`src/rtl/madd_scan_pkg.sv`:
```
// Shared types and constants for the approximate-madd error scanner.
package madd_scan_pkg;

    typedef enum logic [2:0] {
        ST_IDLE   = 3'd0,
        ST_DRIVE  = 3'd1,
        ST_WAIT   = 3'd2,
        ST_SAMPLE = 3'd3,
        ST_DONE   = 3'd4
    } scan_state_e;

    typedef logic [5:0] vec_t;
    typedef logic [3:0] res_t;

    localparam int unsigned N_VEC = 64;

    function automatic res_t abs_diff(input res_t x, input res_t y);
        return (x >= y) ? (x - y) : (y - x);
    endfunction

endpackage

```
`src/rtl/madd_exact.sv`:
```
// Exact reference multiply-add: a*b+c on 2-bit operands packed in a 6-bit vector.
module madd_exact
    import madd_scan_pkg::*;
(
    input  vec_t vec_i,
    output res_t res_o
);

    logic [3:0] prod_s;

    // Largest result is 3*3+3 = 12, so the 4-bit sum never overflows.
    always_comb begin
        prod_s = {2'b00, vec_i[1:0]} * {2'b00, vec_i[3:2]};
        res_o  = prod_s + {2'b00, vec_i[5:4]};
    end

endmodule

```
`src/rtl/madd_err_scan.sv`:
```
// Exhaustive 64-vector error scan of an approximate 6-in/4-out madd.
// Optional sum_err accumulator is built only when MADD_ERR_SCAN_SUM_EN is defined.
module madd_err_scan
    import madd_scan_pkg::*;
#(
    parameter int SETTLE = 1
) (
    input  logic       clk,
    input  logic       rst_n,
    input  logic       start,
    input  logic       abort,
    input  logic [3:0] et_i,
    output logic [5:0] dut_in,
    input  logic [3:0] dut_out,
    output logic       busy,
    output logic       done,
    output logic [6:0] err_cnt,
    output logic [3:0] max_err,
    output logic       wce_ok,
    output logic [9:0] sum_err
);

    scan_state_e state_q, state_d;
    vec_t        vec_q, vec_d;
    vec_t        dut_in_q, dut_in_d;
    logic [2:0]  wait_q, wait_d;
    res_t        et_q, et_d;
    logic [6:0]  err_cnt_q, err_cnt_d;
    res_t        max_err_q, max_err_d;
    logic        wce_ok_q, wce_ok_d;
    logic        busy_q, busy_d;
    logic        done_q, done_d;
    res_t        exact_s;
    res_t        diff_s;
    logic        accept_s;
    logic        update_s;

    madd_exact u_exact (
        .vec_i (vec_q),
        .res_o (exact_s)
    );

    assign diff_s   = abs_diff(exact_s, dut_out);
    assign accept_s = (state_q == ST_IDLE) && start;
    // Abort wins over the sample update in the same cycle.
    assign update_s = (state_q == ST_SAMPLE) && !abort;

    // State register.
    always_ff @(posedge clk or negedge rst_n) begin
        if (!rst_n) begin
            state_q <= ST_IDLE;
            wait_q  <= 3'd0;
        end else begin
            state_q <= state_d;
            wait_q  <= wait_d;
        end
    end

    // Next-state logic; WAIT counts down SETTLE-1 cycles.
    always_comb begin
        state_d = state_q;
        wait_d  = wait_q;
        case (state_q)
            ST_IDLE: begin
                if (start) state_d = ST_DRIVE;
                else       state_d = ST_IDLE;
            end
            ST_DRIVE: begin
                if (abort) begin
                    state_d = ST_IDLE;
                end else if (SETTLE > 1) begin
                    state_d = ST_WAIT;
                    wait_d  = 3'(SETTLE - 2);
                end else begin
                    state_d = ST_SAMPLE;
                end
            end
            ST_WAIT: begin
                if (abort)               state_d = ST_IDLE;
                else if (wait_q == 3'd0) state_d = ST_SAMPLE;
                else                     wait_d  = wait_q - 3'd1;
            end
            ST_SAMPLE: begin
                if (abort)               state_d = ST_IDLE;
                else if (vec_q == 6'd63) state_d = ST_DONE;
                else                     state_d = ST_DRIVE;
            end
            ST_DONE: state_d = ST_IDLE;
            default: state_d = ST_IDLE;
        endcase
    end

    // Output and result next-values.
    always_comb begin
        vec_d     = vec_q;
        dut_in_d  = dut_in_q;
        et_d      = et_q;
        err_cnt_d = err_cnt_q;
        max_err_d = max_err_q;
        if (accept_s) begin
            et_d      = et_i;
            err_cnt_d = 7'd0;
            max_err_d = 4'd0;
            vec_d     = 6'd0;
        end else if (update_s) begin
            if (diff_s > et_q)      err_cnt_d = err_cnt_q + 7'd1;
            else                    err_cnt_d = err_cnt_q;
            if (diff_s > max_err_q) max_err_d = diff_s;
            else                    max_err_d = max_err_q;
            if (vec_q != 6'd63)     vec_d     = vec_q + 6'd1;
            else                    vec_d     = vec_q;
        end else if ((state_q == ST_DRIVE) && !abort) begin
            dut_in_d = vec_q;
        end else begin
            dut_in_d = dut_in_q;
        end
        busy_d   = (state_d == ST_DRIVE) || (state_d == ST_WAIT) || (state_d == ST_SAMPLE);
        done_d   = (state_d == ST_DONE);
        wce_ok_d = (max_err_d <= et_d);
    end

    // Result and output registers.
    always_ff @(posedge clk or negedge rst_n) begin
        if (!rst_n) begin
            vec_q     <= 6'd0;
            dut_in_q  <= 6'd0;
            et_q      <= 4'd0;
            err_cnt_q <= 7'd0;
            max_err_q <= 4'd0;
            wce_ok_q  <= 1'b1;
            busy_q    <= 1'b0;
            done_q    <= 1'b0;
        end else begin
            vec_q     <= vec_d;
            dut_in_q  <= dut_in_d;
            et_q      <= et_d;
            err_cnt_q <= err_cnt_d;
            max_err_q <= max_err_d;
            wce_ok_q  <= wce_ok_d;
            busy_q    <= busy_d;
            done_q    <= done_d;
        end
    end

`ifdef MADD_ERR_SCAN_SUM_EN
    logic [9:0] sum_q, sum_d;

    // Sum of absolute errors; 64*15 fits in 10 bits.
    always_comb begin
        if (accept_s)      sum_d = 10'd0;
        else if (update_s) sum_d = sum_q + {6'd0, diff_s};
        else               sum_d = sum_q;
    end

    // Accumulator register.
    always_ff @(posedge clk or negedge rst_n) begin
        if (!rst_n) sum_q <= 10'd0;
        else        sum_q <= sum_d;
    end

    assign sum_err = sum_q;
`else
    assign sum_err = 10'd0;
`endif

    assign dut_in  = dut_in_q;
    assign busy    = busy_q;
    assign done    = done_q;
    assign err_cnt = err_cnt_q;
    assign max_err = max_err_q;
    assign wce_ok  = wce_ok_q;

endmodule

```
`config.mk`:
```
export PLATFORM = asap7
export DESIGN_NAME = madd_err_scan
export DESIGN_NICKNAME = d
export VERILOG_FILES = /design/src/rtl/madd_scan_pkg.sv /design/src/rtl/madd_exact.sv /design/src/rtl/madd_err_scan.sv
export SDC_FILE = /design/constraint.sdc
export NUM_CORES = 1
export LEC_CHECK = 0
export BUFFER_PORTS_ARGS = -buffer_cell BUFx3_ASAP7_75t_R
export CAP_MARGIN = 0
export CORE_UTILIZATION = 41
export CORNER = TC
export DETAILED_ROUTE_END_ITERATION = 8
export REMOVE_ABC_BUFFERS = 1
export SLEW_MARGIN = 20
export SYNTH_ARGS = -nofsm -noshare
export SYNTH_HDL_FRONTEND = slang
export SYNTH_SLANG_ARGS = --single-unit
```
`constraint.sdc`:
```
# times in ps, capacitances in fF
create_clock -name clk -period 947 [get_ports clk]
set_input_delay 142.05 -clock clk [delete_from_list [all_inputs] [get_ports clk]]
set_output_delay 142.05 -clock clk [all_outputs]
set_load 2 [all_outputs]
```
Word level (Yosys, flattened, before mapping)
Index checks and enable logic that the tools add are counted.
Cells by class
  add/sub/neg operators: 6
  mux-type cells: 18
  $mul: 1
  reduce and logical (&&, ||, !) cells: 15
  equality and inequality tests: 9
  bitwise operators: 4
  order comparisons: 4
Operators with widths (count)
  $mux W7: 3
  $mux W4: 5
  $mux W6: 3
  $eq A3 B2 Y1 const B: 4
  $mux W3: 4
  $pmux W3 S4: 1
  $gt A4 B4 Y1: 2
  $sub A4 B4 Y4: 2
  $add A7 B1 Y7 const B: 1
  $add A6 B1 Y6 const B: 1
  $eq A3 B1 Y1 const B: 2
  $eq A6 B6 Y1 const B: 1
  $logic_not A3 Y1: 2
  $ne A6 B6 Y1 const B: 1
  $reduce_and A3 Y1: 2
  $reduce_bool A2 Y1: 3
  $add A4 B2 Y4: 1
  $ge A4 B4 Y1: 1
  $le A4 B4 Y1: 1
  $mul A2 B2 Y4: 1
  $not A1 Y1: 4
  $reduce_and A2 Y1: 2
  $eq A3 B3 Y1 const B: 1
  $logic_and A1 B1 Y1: 3
  5 further kinds: 6
Word-level totals
  output and inout port bits: 30
  input port bits: 12
  bits in registers: 36
  word-level logic and storage cells: 67

Longest topological paths before layout
Gate-level depths: netlist (run 1).
  depth in word-level cells: 9
  depth in mapped cells: 19

Modules after synthesis
A second synthesis (run 1) with hierarchy kept.
Unflattened totals
  cells, all modules: 268
  area total of the unflattened synthesis: 34.700 um2
Modules (own cells, without submodules)
  madd_err_scan: area an instance 32.411 um2, cells each 246, seq. area each 13.268 um2, instances 1
  madd_exact: area an instance 2.289 um2, cells each 22, seq. area each 0.000 um2, instances 1

Worst setup path before layout (run 1)
Ideal clock, no wire load.
  path kind: register -> register
  from: reg vec_q[3]
  to: reg wce_ok_q, in the netlist wce_ok
  library setup time: 20.5 ps
  slack: 362.4 ps
  stages on the path, launching flop included: 19
  buffers on the path: 0
  data required time: 926.5 ps
  arrival: 564.1 ps
  cells stage by stage: DFFASRHQNx1 -> INVx1 -> OR4x1 -> AO21x1 -> AO21x1 -> NAND2x1 -> INVx1 -> FAx1 -> INVx1 -> AND2x2 -> AO21x1 -> AO22x1 -> AO211x2 -> MAJx2 -> INVx1 -> MAJx2 -> OA211x2 -> AO211x2 -> AO221x2
Between the ends
  word-level cells in the longest chain between the ends: 9
  elaborated cells on any way between the ends: 11
  classes of those cells: add/sub: 3; mul: 1; order compare: 3; mux: 4
Ends and longest elaborated chain
  start: declaration: line madd_err_scan.sv:24  | vec_t vec_q, vec_d;
  start signal: assignment: line madd_err_scan.sv:134  | vec_q <= vec_d;
  $mul A2 B2 Y4 (*): line madd_exact.sv:13  | prod_s = {2'b00, vec_i[1:0]} * {2'b00, vec_i[3:2]};
  $add A4 B2 Y4 (*): line madd_exact.sv:14  | res_o = prod_s + {2'b00, vec_i[5:4]};
  $sub A4 B4 Y4 or $ge A4 B4 Y1 (tied branches): line madd_scan_pkg.sv:18  | return (x >= y) ? (x - y) : (y - x);
  $mux W4 (*): line madd_scan_pkg.sv:18
  $gt A4 B4 Y1: line madd_err_scan.sv:108  | if (diff_s > max_err_q) max_err_d = diff_s;
  $mux W4 (*): line madd_err_scan.sv:108
  $mux W4 (*): line madd_err_scan.sv:105  | end else if (update_s) begin
  $mux W4 (*): line madd_err_scan.sv:100  | if (accept_s) begin
  $le A4 B4 Y1 (*): line madd_err_scan.sv:119  | wce_ok_d = (max_err_d <= et_d);
  via wce_ok_d: line madd_err_scan.sv:30  | logic wce_ok_q, wce_ok_d;
  end signal: assignment: line madd_err_scan.sv:139  | wce_ok_q <= wce_ok_d;
  end: declaration: line madd_err_scan.sv:30
The timed path passes the listed nets; every way through them passes the cells marked *.
A chain may end at the register's enable or synchronous reset.

Worst setup path after layout (run 1)
Same ends and word-level chain as after synthesis.

==> implementation parameters, run 1 <==
Parameter                              Value

Run status
  Run status ... finished clean

CTS
  Deepest level of the CTS H-tree ... 2
  Worst-Skew Late Latency ... around 54 ps
  Clock-pin slew on the worst setup and hold paths ... 39 ps
  Hold buffers post-CTS ... 0
  CTS tree ... built
  CTS root buffer ... BUFx2
  CTS Buf Count ... 5
  Number of buffers on the longest clock path ... 2
  Post-cts gate resize count ... 0
  TritonCTS sink count ... 35
  Setup repair bufs after CTS ... 0

Placement
  Final HPWL DP ... 516.9 um
  Number of port buffers ... 31
  DP Worst Slack ... about 330 ps
  GP Congestion ... 0.5394

Pwr
  Portion of total power attributed to the clock network ... 14.9%
  Net Switching ... around 75 uW
  Register share of total power ... 36.9%
  Power density of the placed cells ... 4325 nW/um2
  Combinational share of power ... 48.2%
  Peak ir drop on the vdd network ... 1.277 mV
  Internal Power ... ~110 uW
  Net switching fraction of the power ... 40.65%
  Leakage Power ... about 0.031 uW

Critical path
  Type of the worst setup path ... register to register
  CP arrival ... 661 ps
  Highest net fanout along the worst path ... 8
  Type of element capturing the critical path ... register
  Element type at the critical path start ... register
  Required arrival time at the worst endpoint ... 985 ps

Timing
  Relative slew margins ... 50.67%
  Number of setup violations in the final report ... 0
  Max Clock Skew ... 6.053 ps
  Setup total negative slack ... 0 ps
  Portion of the clock cycle consumed by the worst path in the final layout ... 65.81%
  Transition time at the pin with the least slew margin ... 157.9 ps
  Final Hold Viols ... 0
  Final count of pins violating max slew ... 0
  Shortest clock period the worst path allows after layout ... 623.2 ps
  Unrepaired setup endpoints after global routing ... false
  Least setup slack across all paths after layout ... around 320 ps
  F_max ... 1605 MHz

Routing
  Number of DRC markers in iteration 0 ... 65
  Vias post-DR ... 2,612
  DRC violations left ... 0
  Total routed wirelength ... 669 um
  First-pass DRT Iterations ... 4
  Via/cell ratio ... 6.340
  Remaining antenna violation count after routing ... 0
  Average wire length per cell after detail routing ... 1.624 um

Finish
  Footprint of the multi-input gates ... approximately 20 um2
  Number of fillers in the final layout ... 454
  Number of diodes ... 0
  Area taken by flip-flops and latches ... around 13 um2
  Area grow syn2layout ... 14.46%
  Count of nets after finishing ... 357
  Ratio of cells with drive above 1 in the final layout ... ~33%

Logic synthesis
  Post-synth ARST share ... 100.0%
  Post-synthesis sequential area ratio ... 35.67%
  Library cells used by synthesis ... 40
  Gate count after technology mapping ... approximately 280
  Cell area after synthesis ... 37.19 um2
  Post-synth top flop ... DFFASRHQNx1
  Synthesis warning total ... 1
  Seq cells post-synth ... 35
  Synthesized area per cell ... 0.1314 um2

Job
  Max-cap check violation count ... 0

Floorplanning
  Core Box Area ... roughly 87 um2
  Height of the chip ... about 12 um
  Full die area ... 132.8 um2
  Cell Rows ... 34
  Die W ... approximately 12 um
  Top Ports ... 42
  Starting Density ... between 40% and 50%

GRT
  Wire length of the first global-routing pass ... 1.114 mm
  Via count of the first global-routing pass ... 2,427
  Total grt overflow ... 0
  Pin count of the biggest net entering global routing ... 36
  Tot GR Track Use ... between 6 and 7%

Min path
  Hold Crit Class ... register to register
==> worst max-delay path: stages (launching register included) <==
cell         delay (ps)
DFFASRHQNx1          87
INVx1                39
OR4x1                44
AO21x1               27
AO21x1               30
NAND2x1              24
INVx1                19
FAx1                 49
INVx1                25
AO32x1               37
AO31x2               22
AOI211x1             31
NOR3x1               27
OR4x1                49
OAI21x1              26
AO211x2              38
AO221x2              32
==> routing by layer <==
layer	GRT usage (%)	vias up	wire [um]
M4	2.241	23	57
M6	0	0	0
M2	14.41	1444	265
M3	12.37	120	326
M5	1.577	0	19
M7	0	-	0
M1	-	1025	-
==> kinds of logic (layout without fill, tap and decap cells) <==
kind of cell / count (synthesis) / count (layout) / share of synthesized area [%]
AND/OR/NAND/NOR: 90 / 90 / 22.34
adder cells (fa/ha/maj): 8 / 8 / 3.254
XOR/XNOR: 4 / 4 / 1.764
other: 2 / 45 / 0.2352
AO/OA/AOI/OAI: 80 / 80 / 26.38
flip-flops: 35 / 35 / 35.67
buffers and inverters: 64 / 82 / 10.35
==> per-stage QoR <==
step	hold slack (ps)	power [uW]	instance area, um2	cells	utilization, %
finish	63.09	184.1	42.57	412	49.08
global route	67.33	192.1	42.57	412	49.08
CTS	64.08	185.5	42.57	412	49.08
detailed placement	66.69	158.7	41.83	404	48.22
global placement	64.59	158.6	41.83	404	48.22
floorplan	61.96	137.3	37.14	305	-
==> power groups by stage <==
stage	Combinational, uW	Sequential (uW)	Clock, uW
2_1_floorplan	70.0	67.4	0
3_3_place_gp	89.1	69.6	0
3_5_place_dp	89.2	69.5	0
4_1_cts	89.5	68.1	27.8
5_1_grt	93.7	69.2	29.3
6_report	88.7	68.0	27.4
==> Yosys cell counts (all sizes together) (3+ instances only) <==
cell	number	share of area (%)
OA211	8	2.5
AND3	16	3.8
AO31	7	4.4
OR2	8	2.0
OAI21	9	2.8
AO21	22	5.2
OA21	21	5.8
NAND2	17	4.0
OR3	14	3.3
XNOR2	4	1.8
AOI21	3	0.94
AND2	16	3.8
AO211	3	1.9
INV	43	5.1
MAJ	6	2.2
BUF	21	5.2
DFFASRHQN	35	36
OR4	7	1.9
NOR2	5	1.2
==> registers in the layout (all words and copies together), names as in the netlist <==
register and count:
max_err 4, state_q 2, et_q 4, wait_q 3
wce_ok 1, dut_in 6, busy 1, done 1
err_cnt 7, vec_q 6
==> path summary, 6_finish.rpt <==
check	startpoint	to	slack [ps]	depth (start not counted)
worst max-delay path	vec_q[3]$_DFFE_PN0P_	wce_ok$_DFF_PN1_	324	16
worst min-delay path	err_cnt[4]$_DFFE_PN0P_	err_cnt[4]$_DFFE_PN0P_	63	1
worst max register to register	vec_q[3]$_DFFE_PN0P_	wce_ok$_DFF_PN1_	324	16
worst min register to register	err_cnt[4]$_DFFE_PN0P_	err_cnt[4]$_DFFE_PN0P_	63	1
max in group asynchronous	rst_n	wce_ok$_DFF_PN1_	797	1
min in group asynchronous	rst_n	err_cnt[4]$_DFFE_PN0P_	92	1
==> placed cells by master (no fill, tap or decap), types with 5 or more instances in the layout <==
| master | synthesis | final |
|---|---|---|
| AND2x2 | 16 | 16 |
| AND3x1 | 16 | 16 |
| AO21x1 | 22 | 22 |
| AO31x2 | 7 | 7 |
| BUFx2 | 13 | 5 |
| BUFx3 | 2 | 31 |
| DFFASRHQNx1 | 35 | 35 |
| INVx1 | 41 | 41 |
| MAJx2 | 5 | 5 |
| NAND2x1 | 17 | 17 |
| NOR2x1 | 5 | 5 |
| OA211x2 | 8 | 8 |
| OA21x2 | 21 | 21 |
| OAI21x1 | 9 | 9 |
| OR2x2 | 7 | 7 |
| OR3x1 | 14 | 14 |
| OR4x1 | 7 | 7 |
| TIEHIx1 | 1 | 35 |
| TIELOx1 | 1 | 10 |
==> final cells by class <==
type | count | share of cell area (%)
clock inverters | 2 | 0.4110
repair buffers | 31 | 6.370
multi-input cells | 182 | 46.95
clock buffers | 6 | 1.336
inverters | 43 | 4.486
well taps | 68 | 4.658
flip-flops and latches | 35 | 31.16
tie cells | 45 | 4.623
No activity file was read; power rests on OpenSTA's default activity.
==> inputs of run 2 (changes only) <==
- ABC_AREA: default -> 1
- clock period: 947 -> 590 ps (I/O delays scaled with it)
==> implementation parameters, run 2 <==
Parameter                              Value

Pwr
  Register share of total power ... 35.8%
  Net switching fraction of the power ... 41.88%
  Power density of the placed cells ... 5995 nW/um2
  Combinational share of power ... between 40% and 50%
  Portion of total power attributed to the clock network ... 15.6%
  Peak ir drop on the vdd network ... 1.583 mV
  Internal Power ... 155.0 uW
  Leakage Power ... 0.03406 uW
  Net Switching ... ~110 uW

Routing
  Total routed wirelength ... between 600 and 700 um
  Remaining antenna violation count after routing ... 0
  Via/cell ratio ... 5.611
  Average wire length per cell after detail routing ... roughly 1.4 um
  First-pass DRT Iterations ... 3
  DRC violations left ... 0
  WL M4 ... 48 um
  Vias post-DR ... 2,542
  Number of DRC markers in iteration 0 ... 26
  M2 wire length ... about 260 um
  Routed length on M3 ... 301 um

CTS
  CTS Buf Count ... 5
  Worst-Skew Late Latency ... 52 ps
  TritonCTS sink count ... 35
  Hold buffers post-CTS ... 0
  Number of buffers on the longest clock path ... 2
  Deepest level of the CTS H-tree ... 2
  Clock-pin slew on the worst setup and hold paths ... around 32 ps
  Setup repair bufs after CTS ... 0
  Post-cts gate resize count ... 0
  CTS root buffer ... BUFx2
  CTS tree ... built

Critical path
  RR Startpoint ... vec_q[2]$_DFFE_PN0P_
  Highest net fanout along the worst path ... 6
  Series of cell instances along the critical path ... INVx1 > AND3x1 > INVx1 > AO21x1 > INVx1 > FAx1 > INVx1 > AOI21x1 > OAI21x1 > NAND2x1 > NAND2x1 > INVx1 > MAJx2 > MAJx2 > OAI21x1 > INVx3 > NAND2x2 > AND3x2
  Internal reg-to-reg setup slack ... 31 ps
  Element type at the critical path start ... register
  CP arrival ... 593 ps
  CP top delay family ... buffers and inverters
  Required arrival time at the worst endpoint ... roughly 620 ps
  CP max stage cell ... DFFASRHQNx1
  Cell mode on critical path ... INVx1
  Type of element capturing the critical path ... register
  Depth of the worst register-to-register path ... 18
  Type of the worst setup path ... register to register
  Worst reg2reg path endpoint ... err_cnt[0]$_DFFE_PN0P_
  Worst path bufs/invs ... 6
  Largest stage delay on the critical path ... 78 ps

Logic synthesis
  Yosys top cell area share ... 34.93%
  Top post-synthesis cells by count ... 62 x INVx1, 35 x DFFASRHQNx1, 33 x NOR2x1
  Post-synthesis sequential area ratio ... 34.93%
  Post-synth ARST share ... 100.0%
  Post-synth top flop ... DFFASRHQNx1
  Synthesis warning total ... 1
  Gate count after technology mapping ... 312
  Synthesized area per cell ... 0.1217 um2
  Top cells by area in the synthesized netlist ... DFFASRHQNx1 35%, NOR2x1 7.6%, OAI21x1 7.4%
  Yosys top cell by area ... DFFASRHQNx1
  Library cells used by synthesis ... 36
  Most common cell in the netlist ... INVx1
  Seq cells post-synth ... 35
  Cell area after synthesis ... 37.98 um2

GRT
  Tot GR Track Use ... just over 6%
  Via count of the first global-routing pass ... roughly 2,500
  Total grt overflow ... 0
  Wire length of the first global-routing pass ... approximately 1.1 mm
  Pin count of the biggest net entering global routing ... 36

Timing
  Transition time at the pin with the least slew margin ... 147.5 ps
  Number of setup violations in the final report ... 0
  Portion of the clock cycle consumed by the worst path in the final layout ... 94.69%
  Unrepaired setup endpoints after global routing ... false
  Final Hold Viols ... 0
  Shortest clock period the worst path allows after layout ... approximately 560 ps
  F_max ... 1790 MHz
  Final count of pins violating max slew ... 0
  Max Clock Skew ... 4.669 ps
  Setup total negative slack ... 0 ps
  Hold slack ... 44.10 ps
  Relative slew margins ... 53.91%

Placement
  Number of port buffers ... 31
  Final HPWL DP ... 516.1 um
  GP Congestion ... between 0.5 and 0.6

Finish
  Area grow syn2layout ... 17.20%
  Most used cells in the layout excluding fill and tap cells ... 62 x INVx1, 39 x BUFx3, 35 x DFFASRHQNx1, 35 x TIEHIx1, 33 x NOR2x1
  Most frequent standard cell in the layout excluding fill and tap cells ... INVx1
  Number of diodes ... 0
  Ratio of cells with drive above 1 in the final layout ... 23.76%
  Number of flip-flops under the largest register name ... 7
  Number of fillers in the final layout ... slightly above 500
  Count of nets after finishing ... slightly below 400

Floorplanning
  Starting Density ... 42.05%
  Height of the chip ... 11.62 um
  Top Ports ... 42
  Full die area ... 135.1 um2
  Core Box Area ... 90.32 um2
  Die W ... around 12 um
  Cell Rows ... 35

Job
  Max-cap check violation count ... 0

Run status
  Run status ... finished clean

Min path
  Hold Crit Class ... input port to asynchronous set/reset pin
-- run 2: cells by family (layout without fill, tap and decap cells) --
kind of cell | after synthesis | after routing | synth area share, %
and+or+nand+nor | 101 | 101 | 24.88
buffers and inverters | 84 | 112 | 11.63
AOI/OAI and AO/OA | 78 | 78 | 23.15
DFF | 35 | 35 | 34.93
xor gates and xnor gates | 8 | 8 | 3.417
adders and majority gates | 4 | 4 | 1.766
other | 2 | 45 | 0.2303
-- run 2: cell type report --
type                       instances  area, um2  share of cell area (%)
inverter                          65      2.901                   6.518
tap                               70      2.041                   4.586
timing repair buffer              39      3.412                   7.665
sequential                        35      13.27                   29.81
multi-input combinational        191      20.21                   45.40
tie                               45      1.968                   4.422
clock buffer                       8     0.7144                   1.605
-- run 2: power by group through the flow --
stage                     Sequential (uW)  Clock [uW]  Combinational, uW
after floorplan                      97.5           0                101
after global placement               97.7           0                130
after detailed placement             97.6           0                130
after CTS                            95.7        43.0                131
after global routing                 96.9        44.9                138
final                                95.5        41.7                130
-- run 2: worst max-delay path by stage --
stage	start	depth (start not counted)	slack (ps)	to
finish	vec_q[2]$_DFFE_PN0P_	18	31	err_cnt[0]$_DFFE_PN0P_
floorplan	vec_q[1]$_DFFE_PN0P_	16	39	err_cnt[0]$_DFFE_PN0P_
global route	vec_q[2]$_DFFE_PN0P_	18	7	err_cnt[0]$_DFFE_PN0P_
CTS	vec_q[2]$_DFFE_PN0P_	18	33	err_cnt[0]$_DFFE_PN0P_
global placement	vec_q[0]$_DFFE_PN0P_	18	47	err_cnt[0]$_DFFE_PN0P_
detailed placement	vec_q[2]$_DFFE_PN0P_	18	38	err_cnt[1]$_DFFE_PN0P_
-- run 2: metrics by stage --
stage	utilization [%]	setup WS (ps)	cells	power (uW)	cell area (um2)
5_1_grt	49.28	7.143	453	279.4	44.51
2_1_floorplan	-	38.83	336	198.9	38.35
3_5_place_dp	48.49	38.06	445	227.9	43.80
4_1_cts	49.28	32.96	453	269.3	44.51
3_3_place_gp	48.49	46.85	445	227.7	43.80
6_report	49.28	31.36	453	266.8	44.51
-- run 2: routing by layer --
metal / track usage, % / part of all wire (%)
M7: 0 / 0
M6: 0 / 0
M5: 1.990 / 3.8
M4: 1.892 / 7.6
M3: 12.07 / 47
M2: 13.89 / 41
-- run 2: worst register-to-register path, delay by kind of cell, from the launching register on --
kind / cells / stage delay [ps]
buffers and inverters: 6 / 139
and+or+nand+nor: 5 / 125
AOI/OAI and AO/OA: 4 / 109
adders and majority gates: 3 / 91
DFF: 1 / 78
==> inputs of run 3 (changes only) <==
- PLACE_DENSITY_LB_ADDON: default -> 0.1
==> implementation parameters, run 3 (synthesis results as in run 2) <==
Parameter                              Value

Critical path
  Type of element capturing the critical path ... register
  Largest stage delay on the critical path ... 81 ps
  Type of the worst setup path ... register to register
  Required arrival time at the worst endpoint ... 625 ps
  Element type at the critical path start ... register
  Worst setup path startpoint ... vec_q[2]$_DFFE_PN0P_
  Cell count along the critical path ... 17
  CP arrival ... 604 ps
  Cell mode on critical path ... XOR2x2
  CP max stage cell ... DFFASRHQNx1
  Series of cell instances along the critical path ... BUFx3 > NOR2x2 > XOR2x2 > XOR2x2 > XOR2x2 > FAx1 > OAI21x1 > AOI21x1 > NAND2x1 > NAND2x1 > INVx1 > MAJx2 > MAJx2 > OAI21x1 > INVx3 > AO21x1 > AOI21x1
  CP top delay family ... compound AO/OA/AOI/OAI gates
  Worst path bufs/invs ... 3
  RR Startpoint ... vec_q[2]$_DFFE_PN0P_
  Internal reg-to-reg setup slack ... 21 ps
  Depth of the worst register-to-register path ... 17
  Highest net fanout along the worst path ... 6

Pwr
  Power density of the placed cells ... between 6000 and 7000 nW/um2
  Internal Power ... between 150 and 200 uW
  Combinational share of power ... slightly below 50%
  Peak ir drop on the vdd network ... 1.230 mV
  Net switching fraction of the power ... 42.85%
  Leakage Power ... 0.03458 uW
  Portion of total power attributed to the clock network ... 16.1%
  Net Switching ... between 100 and 150 uW
  Register share of total power ... a little over a third

GRT
  Via count of the first global-routing pass ... 2,551
  Wire length of the first global-routing pass ... between 1 and 1.5 mm
  Tot GR Track Use ... 6.060%
  Total grt overflow ... 0
  Pin count of the biggest net entering global routing ... 36

Routing
  Average wire length per cell after detail routing ... 1.429 um
  Number of DRC markers in iteration 0 ... 41
  First-pass DRT Iterations ... 4
  Vias post-DR ... 2,579
  Via/cell ratio ... 5.668
  DRC violations left ... 0
  Remaining antenna violation count after routing ... 0
  Total routed wirelength ... 650 um

Run status
  Run status ... finished clean

Finish
  Ratio of cells with drive above 1 in the final layout ... between 20% and 30%
  Number of diodes ... 0
  Number of fillers in the final layout ... 527
  Most frequent standard cell in the layout excluding fill and tap cells ... INVx1
  Count of nets after finishing ... a little under 400
  Number of flip-flops under the largest register name ... 7
  Finished layout cell area ... 44.72 um2
  Most used cells in the layout excluding fill and tap cells ... 62 x INVx1, 41 x BUFx3, 35 x DFFASRHQNx1, 35 x TIEHIx1, 33 x NOR2x1
  Footprint of the multi-input gates ... 20.21 um2
  Final core utilization ... 49.51%
  Area taken by flip-flops and latches ... 13.27 um2
  Area grow syn2layout ... 17.73%

Floorplanning
  Height of the chip ... 11.62 um
  Cell Rows ... 35
  Die W ... 11.62 um
  Top Ports ... 42
  Starting Density ... between 40% and 50%
  Core Box Area ... about 90 um2
  Full die area ... 135.1 um2

CTS
  CTS Buf Count ... 5
  TritonCTS sink count ... 35
  Number of buffers on the longest clock path ... 2
  Deepest level of the CTS H-tree ... 2
  Clock-pin slew on the worst setup and hold paths ... 38 ps
  CTS tree ... built
  Hold buffers post-CTS ... 0
  CTS root buffer ... BUFx2
  Worst-Skew Late Latency ... 54 ps

Placement
  Number of port buffers ... 31
  Final HPWL DP ... ~520 um
  Post-place instance area ... 43.62 um2
  GP Congestion ... 0.5447

Timing
  Final count of pins violating max slew ... 0
  Max Clock Skew ... roughly 6.2 ps
  Shortest clock period the worst path allows after layout ... 568.8 ps
  Transition time at the pin with the least slew margin ... 152.1 ps
  Final Hold Viols ... 0
  Setup total negative slack ... 0 ps
  Number of setup violations in the final report ... 0
  F_max ... 1758 MHz
  Portion of the clock cycle consumed by the worst path in the final layout ... a little over nine tenths
  Relative slew margins ... ~52%

Job
  Max-cap check violation count ... 0

Min path
  Hold Crit Class ... input port to asynchronous set/reset pin
## run 3: cell types whose count changed in the layout (fill, tap and decap cells not counted), sizes merged
cell / previous run / this run
INV: 65 / 67
## run 3: repair_timing
action	4_1_cts	5_1_grt
resized for setup	0	0
endpoints found under the setup margin	0	2
setup buffers	0	4
## run 3: final timing paths
check / to
min in group clk: et_q[3]$_DFF_PN0_
setup / recovery: err_cnt[1]$_DFFE_PN0P_
hold reg to reg: wait_q[2]$_DFFE_PN0P_
setup reg to reg: err_cnt[1]$_DFFE_PN0P_
hold / removal: max_err[1]$_DFF_PN0_
max in group asynchronous: wce_ok$_DFF_PN1_
## run 3: routing by layer
metal	vias up	wire length, um	GRT usage [%]	share of wire, %
M3	102	314	12.05	48
M5	0	21	1.745	3.2
M7	-	0	0	0
M1	1053	-	-	-
M6	0	0	0	0
M2	1401	268	13.94	41
M4	23	45	1.862	6.9
## run 3: cell type report
cell class | instances | area share (%)
Clock buffer | 6 | 1.272
Tap cell | 70 | 4.565
Multi-Input combinational cell | 191 | 45.19
Inverter | 65 | 6.488
Sequential cell | 35 | 29.67
Clock inverter | 2 | 0.3913
Tie cell | 45 | 4.402
Timing Repair Buffer | 41 | 8.021
## run 3: worst reg2reg max path: cells and delay by family, from the launching register on
kind,cells,stage delay (ps)
AOI/OAI and AO/OA,5,145
xor gates and xnor gates,3,101
adders and majority gates,3,99
DFF,1,81
buffers and inverters,3,69
and+or+nand+nor,3,55
## run 3: stage by stage
stage | hold slack [ps] | worst slack (ps) | total power [uW] | cells
finish | 41.13 | 21.20 | 268.5 | 455
global route | 40.75 | -0.9232 | 280.8 | 455
CTS | 42.93 | 13.90 | 271.2 | 451
detailed placement | 59.00 | 21.24 | 228.2 | 443
global placement | 58.10 | 30.85 | 227.9 | 443
floorplan | 56.24 | 38.83 | 198.9 | 336
## run 3: power by group through the flow
| stage | registers (uW) | clock network, uW | logic, uW |
|---|---|---|---|
| 2_1_floorplan | 97.5 | 0 | 101 |
| 3_3_place_gp | 97.5 | 0 | 130 |
| 3_5_place_dp | 97.4 | 0 | 131 |
| 4_1_cts | 95.4 | 44.6 | 131 |
| 5_1_grt | 96.6 | 46.4 | 138 |
| 6_report | 95.2 | 43.2 | 130 |
